==> src/rtl/event_capture_core.sv <==
// Probe trigger evaluation and capture of {timestamp, id, probe} records into a
// first-word-fall-through FIFO drained by the register block.
module event_capture_core #(
    parameter int unsigned PROBE_W    = 32,
    parameter int unsigned ID_W       = 8,
    parameter int unsigned TS_W       = 32,
    parameter int unsigned FIFO_DEPTH = 16
) (
    input  logic                             clk,
    input  logic                             rst_n,
    input  logic [PROBE_W-1:0]               probe,
    input  logic                             en,
    input  logic                             arm,
    input  logic [1:0]                       trig_mode,
    input  logic [PROBE_W-1:0]               trig_value,
    input  logic [PROBE_W-1:0]               trig_mask,
    input  logic                             clear_sticky,
    input  logic                             evt_pop,
    output logic [TS_W+ID_W+PROBE_W-1:0]     evt_data,
    output logic                             evt_valid,
    output logic                             fifo_empty,
    output logic                             fifo_full,
    output logic [$clog2(FIFO_DEPTH+1)-1:0]  fifo_count,
    output logic                             triggered_sticky,
    output logic                             fifo_overflow_sticky
);

    localparam int unsigned AW = $clog2(FIFO_DEPTH);
    localparam int unsigned CW = $clog2(FIFO_DEPTH+1);
    localparam int unsigned EW = TS_W + ID_W + PROBE_W;

    logic [PROBE_W-1:0] probe_q;
    logic               match_q;
    logic [TS_W-1:0]    ts_q;
    logic [ID_W-1:0]    id_q;
    logic [AW-1:0]      wr_ptr_q, rd_ptr_q;
    logic [CW-1:0]      count_q, count_d;
    logic               trig_q, trig_d;
    logic               ovf_q, ovf_d;
    logic [EW-1:0]      mem_q [FIFO_DEPTH];

    logic match, hit, cap, pop, push, drop, full, empty;

    assign match = ((probe ^ trig_value) & trig_mask) == '0;

    always_comb begin
        hit = 1'b0;
        unique case (trig_mode)
            2'd0:    hit = match;
            2'd1:    hit = match && !match_q;
            2'd2:    hit = ((probe ^ probe_q) & trig_mask) != '0;
            default: hit = 1'b0;
        endcase
    end

    assign empty = (count_q == '0);
    assign full  = (count_q == CW'(FIFO_DEPTH));
    assign cap   = en && arm && hit;
    // A pop on an empty FIFO is ignored, so a push into empty never pairs with a pop.
    assign pop   = evt_pop && !empty;
    assign push  = cap && (!full || pop);
    assign drop  = cap && full && !pop;

    always_comb begin
        count_d = count_q;
        if (push && !pop) begin
            count_d = count_q + CW'(1);
        end else if (pop && !push) begin
            count_d = count_q - CW'(1);
        end
    end

    // Set wins over clear so a hit coinciding with clear_sticky is never lost.
    assign trig_d = cap  ? 1'b1 : (clear_sticky ? 1'b0 : trig_q);
    assign ovf_d  = drop ? 1'b1 : (clear_sticky ? 1'b0 : ovf_q);

    always_ff @(posedge clk) begin
        if (!rst_n) begin
            probe_q  <= '0;
            match_q  <= 1'b0;
            ts_q     <= '0;
            id_q     <= '0;
            wr_ptr_q <= '0;
            rd_ptr_q <= '0;
            count_q  <= '0;
            trig_q   <= 1'b0;
            ovf_q    <= 1'b0;
        end else begin
            probe_q <= probe;
            match_q <= match;
            if (en) begin
                ts_q <= ts_q + TS_W'(1);
            end
            if (push) begin
                id_q     <= id_q + ID_W'(1);
                wr_ptr_q <= wr_ptr_q + AW'(1);
            end
            if (pop) begin
                rd_ptr_q <= rd_ptr_q + AW'(1);
            end
            count_q <= count_d;
            trig_q  <= trig_d;
            ovf_q   <= ovf_d;
        end
    end

    always_ff @(posedge clk) begin
        if (push) begin
            mem_q[wr_ptr_q] <= {ts_q, id_q, probe};
        end
    end

    assign fifo_empty           = empty;
    assign fifo_full            = full;
    assign evt_valid            = !empty;
    assign fifo_count           = count_q;
    assign evt_data             = empty ? '0 : mem_q[rd_ptr_q];
    assign triggered_sticky     = trig_q;
    assign fifo_overflow_sticky = ovf_q;

endmodule

==> config.mk <==
export PLATFORM = ihp-sg13g2
export DESIGN_NAME = event_capture_core
export DESIGN_NICKNAME = d
export VERILOG_FILES = /design/src/rtl/event_capture_core.sv
export SDC_FILE = /design/constraint.sdc
export NUM_CORES = 1
export LEC_CHECK = 0
export ABC_AREA = 1
export BUFFER_PORTS_ARGS = -buffer_cell sg13g2_buf_2
export CORE_MARGIN = 25
export CORE_UTILIZATION = 50
export CTS_CLUSTER_SIZE = 4
export DETAILED_ROUTE_END_ITERATION = 8
export PLACE_DENSITY = 0.69
export SLEW_MARGIN = 10
export SYNTH_ARGS = -nofsm -noshare
export SYNTH_HDL_FRONTEND = slang
export SYNTH_SLANG_ARGS = --single-unit
==> constraint.sdc <==
create_clock -name clk -period 3.6 [get_ports clk]
set_input_delay 0.72 -clock clk [delete_from_list [all_inputs] [get_ports clk]]
set_output_delay 0.72 -clock clk [all_outputs]
set_load 0.005 [all_outputs]
==> flow_summary.json, run 1 <==
{
  "worstMarginPinSlew_ns": 0.5369,
  "crit_slowest_cell": "dfrbpq_2",
  "ir_drop_mv": 23.70,
  "p_int_mw": 36.02,
  "insertion_delay_ns": 0.44,
  "hold_class": "reg -> reg",
  "drc_errors": 0,
  "start_util_pct": 50.26,
  "cts_root_buffer": "buf_16",
  "drv_fanout": 1,
  "ff2ff_setup_slack_ns": 1.10,
  "cp_max_fo": 8,
  "p_per_area_nw_per_um2": 309.9,
  "drv_slew": 0,
  "yosys_warnings": 1,
  "die_w_um": 520.5,
  "pin_count": 186,
  "drive_gt1_share_pct": 8.700,
  "fp.dieH_um": 520.5,
  "path_cells": "buf_1, buf_1, buf_1, buf_1, buf_1, nand3_1, nand3_1, nand3_1, a21oi_1, buf_2",
  "ys_seq_elements": 1244,
  "tns_ns": 0,
  "nets": 9361,
  "cts_hold_buf": 0,
  "overflow": 0,
  "critPathKind": "reg -> out",
  "start_kind": "flop",
  "area_growth_pct": 28.18,
  "cts_tree": "built",
  "grt_max_degree": 17,
  "finClkSkew_ns": 0.01084,
  "taps": 0,
  "cp_slowest_stage_delay_ns": 0.30,
  "finalWorstSetupSlack_ns": 0.3978,
  "synth.area.top_cells": "dfrbpq_1, o21ai_1, nand2_1",
  "worst_path_most_repeated_cell": "buf_1",
  "rsz0062_at_grt": "no",
  "period_minus_slack_ns": 3.202,
  "htreeDepth": 6,
  "yosysTopAreaCell": "dfrbpq_1",
  "vias": 52926,
  "synth.distinct_cells": 26,
  "p_clk_share_pct": 49.9,
  "dr.pass1.iters": 5,
  "r2r_cells": 18,
  "critPathTopFamily": "buffers and inverters",
  "min_to": "rd_ptr_q[3]$_SDFFE_PN0P_",
  "rows": 124,
  "vias_per_cell": 5.713,
  "drt-total-wl_um": 250100,
  "place_congestion": 0.5168,
  "grt_pass1_wl_um": 381300,
  "violations": "fanout limit",
  "seq_power_share_pct": 43.6,
  "finalSetupViolCount": 0,
  "clk_pin_slew_ns": 0.02,
  "switching_share_pct": 18.08,
  "r2r-end": "mem_q[4][42]$_DFFE_PP_",
  "netlist.area_leader.share_pct": 55.05,
  "max-cap-violations": 0,
  "die_area_um2": 270900,
  "numCtsBuffers": 392,
  "rr_startpoint": "probe_q[15]$_SDFF_PN0_",
  "leakage_nw": 5885,
  "final.period_utilization_pct": 88.95,
  "synth_cells": 7122,
  "synth-main-ff-cell": "dfrbpq_1",
  "status": "complete, but fails checks",
  "p_switching_mw": 7.951,
  "core-area_um2": 220300,
  "diodes": 0,
  "final_util_pct": 64.42,
  "dp_slack_ns": 0.2244,
  "grt_pass1_vias": 53910,
  "postRouteAntennaNets": 0,
  "max-clock-path-buffers": 4,
  "wl_per_cell_um": 27.00,
  "netlist_top_cells_count": "nand2_1, dfrbpq_1, o21ai_1",
  "holdPathStages": 1,
  "antenna_found_initial": 0,
  "combPwrFrac_pct": 6.5,
  "syn_area_um2": 110700,
  "end_kind": "output port",
  "place_hpwl_um": 184200,
  "drtIter0Drc": 2736,
  "hp-start": "rd_ptr_q[3]$_SDFFE_PN0P_",
  "max_clock_freq_mhz": 312.3,
  "worstPathArrival_ns": 2.48,
  "clkSinkCount": 1244,
  "io_buffers": 185,
  "relSlewSlack_pct": 78.59,
  "synth_most_common_cell": "nand2_1",
  "synth_area_per_cell_um2": 15.54,
  "grt_util_all_layers_pct": 11.64,
  "ys_seq_area_share_pct": 55.05,
  "cp.required_ns": 2.88,
  "hold_viol_final": 0,
  "path_buf_inv": 6
}
-- area by class of cell --
| cell class | count | area (µm²) |
|---|---|---|
| timing repair buffer | 1176 | 9970 |
| clock buffer | 401 | 18190 |
| tie | 1244 | 9028 |
| inverter | 272 | 1535 |
| multi-input combinational | 4927 | 42220 |
| sequential | 1244 | 60940 |
| fill | 10847 | 78370 |
-- registers in the layout, summed over array words and instances (netlist names), named ones only --
name and flops:
id_q 8, match_q 1, wr_ptr_q 4, mem_q 1152
ts_q 32, rd_ptr_q 4, fifo_overflow_sticky 1, triggered_sticky 1
probe_q 32, fifo_count 5
-- kinds of logic (layout without fill, tap and decap cells) --
kind of cell | after synthesis | in the layout | share of synthesized area (%)
simple gates | 3400 | 3400 | 25.55
flops | 1244 | 1244 | 55.05
compound gates | 1518 | 1518 | 12.48
xor+xnor | 9 | 9 | 0.1180
other cells | 1 | 1244 | 0.006556
buf+inv | 950 | 1849 | 6.796
-- cell usage in the layout (no fill, tap or decap), types with 6 or more instances in the layout --
cell      instances
buf_2           295
dfrbpq_1       1243
buf_4            25
a21oi_1         301
a221oi_1          7
xor2_1            7
o21ai_1        1210
inv_2            30
buf_8            44
buf_1           812
nand2_1        1286
nor3_1           48
nand2b_1        951
buf_16          401
tiehi          1244
inv_1           242
nor2b_1           6
nor2_1          163
nand3_1         922
-- stage by stage --
step | hold slack [ns] | power, mW | std cells | cell area, µm²
3_5_place_dp | 0.2758 | 22.14 | 8863 | 123700
5_1_grt | 0.2943 | 44.97 | 9264 | 141900
3_3_place_gp | 0.2735 | 22.11 | 8863 | 123700
4_1_cts | 0.2809 | 43.99 | 9264 | 141900
6_report | 0.2788 | 43.98 | 9264 | 141900
2_1_floorplan | 0.2566 | 20.75 | 8365 | 119700
-- worst reg2reg max path, stage delays in order (launching register included) --
cell      delay, ns
dfrbpq_1       0.17
nand2b_1       0.07
nand3_1        0.14
nand2_1        0.09
nor2_1         0.05
nand2_1        0.05
nor2_1         0.04
nand2_1        0.08
nand2_1        0.07
nand2_1        0.05
nand3_1        0.09
buf_4          0.13
inv_2          0.06
nand2b_1       0.09
nor2_1         0.15
nand2_1        0.42
buf_1          0.27
buf_1          0.22
o21ai_1        0.13
-- power by group through the flow --
stage	combinational [mW]	sequential (mW)	clock [mW]
after floorplan	1.52	19.2	0
after global placement	2.82	19.3	0
after detailed placement	2.84	19.3	0
after CTS	2.87	19.2	22.0
after global routing	3.20	19.2	22.6
final	2.85	19.2	22.0
-- routing by layer --
layer	track usage, %	wire (µm)
Metal4	0.1201	7388
Metal2	26.61	124200
Metal5	0.02480	202
Metal3	20.32	118300
-- worst max path at each step --
stage	end	depth (start not counted)	start	slack, ns
finish	evt_data[36]	10	flop	0.40
detailed placement	mem_q[4][42]$_DFFE_PP_	19	probe[17]	0.22
global placement	mem_q[4][62]$_DFFE_PP_	20	probe[17]	0.29
floorplan	ts_q[28]$_SDFFE_PN0P_	16	en	1.25
CTS	evt_data[19]	10	flop	0.10
global route	evt_data[43]	11	flop	0.06
-- what timing repair did --
item,CTS,global route
hold endpoints to repair,0,0
resized for setup,0,2
setup buffers,0,0
endpoints found under the setup margin,0,9
(Power assumes the default switching activity.)
==> inputs of run 2 (changes only) <==
--- a/config.mk
+++ b/config.mk
@@ -7,11 +7,12 @@
 export LEC_CHECK = 0
 export ABC_AREA = 1
 export BUFFER_PORTS_ARGS = -buffer_cell sg13g2_buf_2
-export CORE_MARGIN = 25
+export CORE_MARGIN = 30
 export CORE_UTILIZATION = 50
 export CTS_CLUSTER_SIZE = 4
 export DETAILED_ROUTE_END_ITERATION = 8
 export PLACE_DENSITY = 0.69
+export RECOVER_POWER = 25
 export SLEW_MARGIN = 10
 export SYNTH_ARGS = -nofsm -noshare
 export SYNTH_HDL_FRONTEND = slang
==> run 2 against run 1 <==
The run still ends with fanout limit unresolved; worst setup slack got worse by 0.041 ns; critical endpoint is now ts_q[27]$_SDFFE_PN0P_; hold slack gained 0.0032 ns; cell count is 0.19% higher; clock power is essentially flat; wire length is 0.69% higher; register-to-register slack lost 0.27 ns; cell area fell by 0.43%; count of clock-buffer cells in the layout unchanged.
==> flow_summary.json, run 2 (same netlist as run 1, synthesis figures left out) <==
{
  "drv_fanout": 1,
  "finalSetupViolCount": 0,
  "holdPathStages": 2,
  "min_to": "mem_q[8][55]$_DFFE_PP_",
  "cp_slowest_stage_delay_ns": 0.31,
  "drt-metal2-wl_um": 125000,
  "hp-start": "mem_q[8][55]$_DFFE_PP_",
  "pin_count": 186,
  "max-cap-violations": 0,
  "vias": 53254,
  "period_minus_slack_ns": 3.243,
  "ir_drop_mv": 12.56,
  "start_kind": "input pin",
  "overflow": 0,
  "cp_max_fo": 4,
  "path_buf_inv": 2,
  "area_growth_pct": 27.63,
  "wl_per_cell_um": 27.13,
  "status": "complete, but fails checks",
  "grt_pass1_vias": 53632,
  "rows": 124,
  "critPathTopFamily": "simple AND/OR/NAND/NOR gates",
  "critPathKind": "in -> reg",
  "diodes": 0,
  "worstPathArrival_ns": 3.55,
  "antenna_found_initial": 0,
  "worstMarginPinSlew_ns": 0.4792,
  "largest_register": "mem_q",
  "hold_viol_final": 0,
  "numCtsBuffers": 392,
  "finalPower_mw": 44.01,
  "r2r_cells": 13,
  "die_w_um": 530.5,
  "max-clock-path-buffers": 4,
  "ff2ff_setup_slack_ns": 0.83,
  "clkSinkCount": 1244,
  "final.period_utilization_pct": 90.09,
  "tns_ns": 0,
  "drt-total-wl_um": 251900,
  "path_cells": "buf_1, inv_1, nor2_1, nand2_1, nor2_1, nand4_1, nor3_1, nand4_1, nor3_1, nand4_1, nor3_2, nand2_1, nand2_1, nor2b_1",
  "drc_errors": 0,
  "clk_pin_slew_ns": 0.02,
  "hold_class": "reg -> reg",
  "crit_slowest_cell": "nor3_1",
  "end_kind": "flop",
  "grt_pass1_wl_um": 381100,
  "taps": 0,
  "drv_slew": 0,
  "cts_hold_buf": 0,
  "drive_gt1_share_pct": 7.348,
  "top_regs": "mem_q x1152, probe_q x32, ts_q x32",
  "largest_reg_flops": 1152,
  "cts_tree": "built",
  "p_per_area_nw_per_um2": 311.5,
  "grt_max_degree": 17,
  "cp.required_ns": 3.91,
  "finClkSkew_ns": 0.01311,
  "start_util_pct": 50.26,
  "leakage_nw": 5907,
  "n_fill_cell": 10906,
  "drtIter0Drc": 3004,
  "layout_commonest_cell": "nand2_1",
  "wl_metal3_um": 118500,
  "metal4_length_um": 8257,
  "max_clock_freq_mhz": 308.3,
  "crit_start": "en",
  "place_hpwl_um": 184500,
  "grt_util_all_layers_pct": 11.30,
  "r2r-end": "ts_q[27]$_SDFFE_PN0P_",
  "vias_per_cell": 5.737,
  "postRouteAntennaNets": 0,
  "nets": 9379,
  "dr.pass1.iters": 5,
  "insertion_delay_ns": 0.44,
  "io_buffers": 185,
  "htreeDepth": 6,
  "core-area_um2": 220300,
  "violations": "fanout limit",
  "cts_root_buffer": "buf_16",
  "place_congestion": 0.5112,
  "layout_common_cells": "nand2_1, tiehi, dfrbpq_1, o21ai_1, nand2b_1",
  "die_area_um2": 281500,
  "rsz0062_at_grt": "no",
  "fp.dieH_um": 530.5,
  "rr_startpoint": "ts_q[0]$_SDFFE_PN0P_",
  "relSlewSlack_pct": 80.89
}
run 2: cell types whose count changed in the layout (fill, tap and decap cells not counted), moves of 3 or more:
cell	delta
buf_1	+132
buf_2	-67
buf_4	-18
buf_8	-30
inv_1	+3
inv_2	-3
nand2_1	+3
nand2_2	-3
run 2: how the worst max path moves through the flow:
stage	to	cells after the start	slack, ns
2_1_floorplan	ts_q[28]$_SDFFE_PN0P_	16	1.25
3_3_place_gp	mem_q[13][57]$_DFFE_PP_	19	0.18
3_5_place_dp	mem_q[11][16]$_DFFE_PP_	21	0.01
4_1_cts	evt_data[43]	10	0.19
5_1_grt	mem_q[14][38]$_DFFE_PP_	20	0.05
6_report	ts_q[27]$_SDFFE_PN0P_	14	0.36
run 2: worst reg2reg max path, stage by stage (launching register included):
cell	delay (ns)
dfrbpq_1	0.21
nand3_1	0.13
nor2_1	0.17
nand2_1	0.14
nor2_1	0.19
nand4_1	0.20
nor3_1	0.28
nand4_1	0.30
nor3_1	0.31
nand4_1	0.29
nor3_2	0.20
nand2_1	0.11
nand2_1	0.05
nor2b_1	0.08
run 2: cell type report:
type | count | area, µm² | area share (%)
flip-flops and latches | 1244 | 60940 | 43.14
repair buffers | 1194 | 9397 | 6.651
inverters | 272 | 1530 | 1.083
tie cells | 1244 | 9028 | 6.390
multi-input cells | 4927 | 42190 | 29.86
clock buffers | 401 | 18190 | 12.87
run 2: metrics by stage:
| stage | hold slack (ns) | cell area [µm²] | utilization (%) | setup WS, ns | cells |
|---|---|---|---|---|---|
| 2_1_floorplan | 0.2566 | 119700 | - | 1.252 | 8365 |
| 3_3_place_gp | 0.2727 | 123400 | 56.02 | 0.1810 | 8880 |
| 3_5_place_dp | 0.2784 | 123400 | 56.03 | 0.01279 | 8881 |
| 4_1_cts | 0.2698 | 141600 | 64.28 | 0.1869 | 9282 |
| 5_1_grt | 0.2870 | 141300 | 64.14 | 0.04506 | 9282 |
| 6_report | 0.2820 | 141300 | 64.14 | 0.3566 | 9282 |
run 2: metal layers:
metal | global-route usage (%) | share of wire [%] | vias to the layer above
Metal1 | - | - | 27616
Metal3 | 19.50 | 47 | 1244
Metal5 | 0 | 0.043 | -
Metal4 | 0.1131 | 3.3 | 19
Metal2 | 26.18 | 50 | 24375
run 2: repair_timing:
action,CTS,global route
setup endpoints to repair,0,2
setup buffers,0,0
resized for setup,0,1
run 2: report_power, final:
group          total (mW)  switching (mW)  internal, mW
Clock                22.0            5.83          16.1
Sequential           19.2           0.107          19.1
Combinational        2.87            2.06         0.808
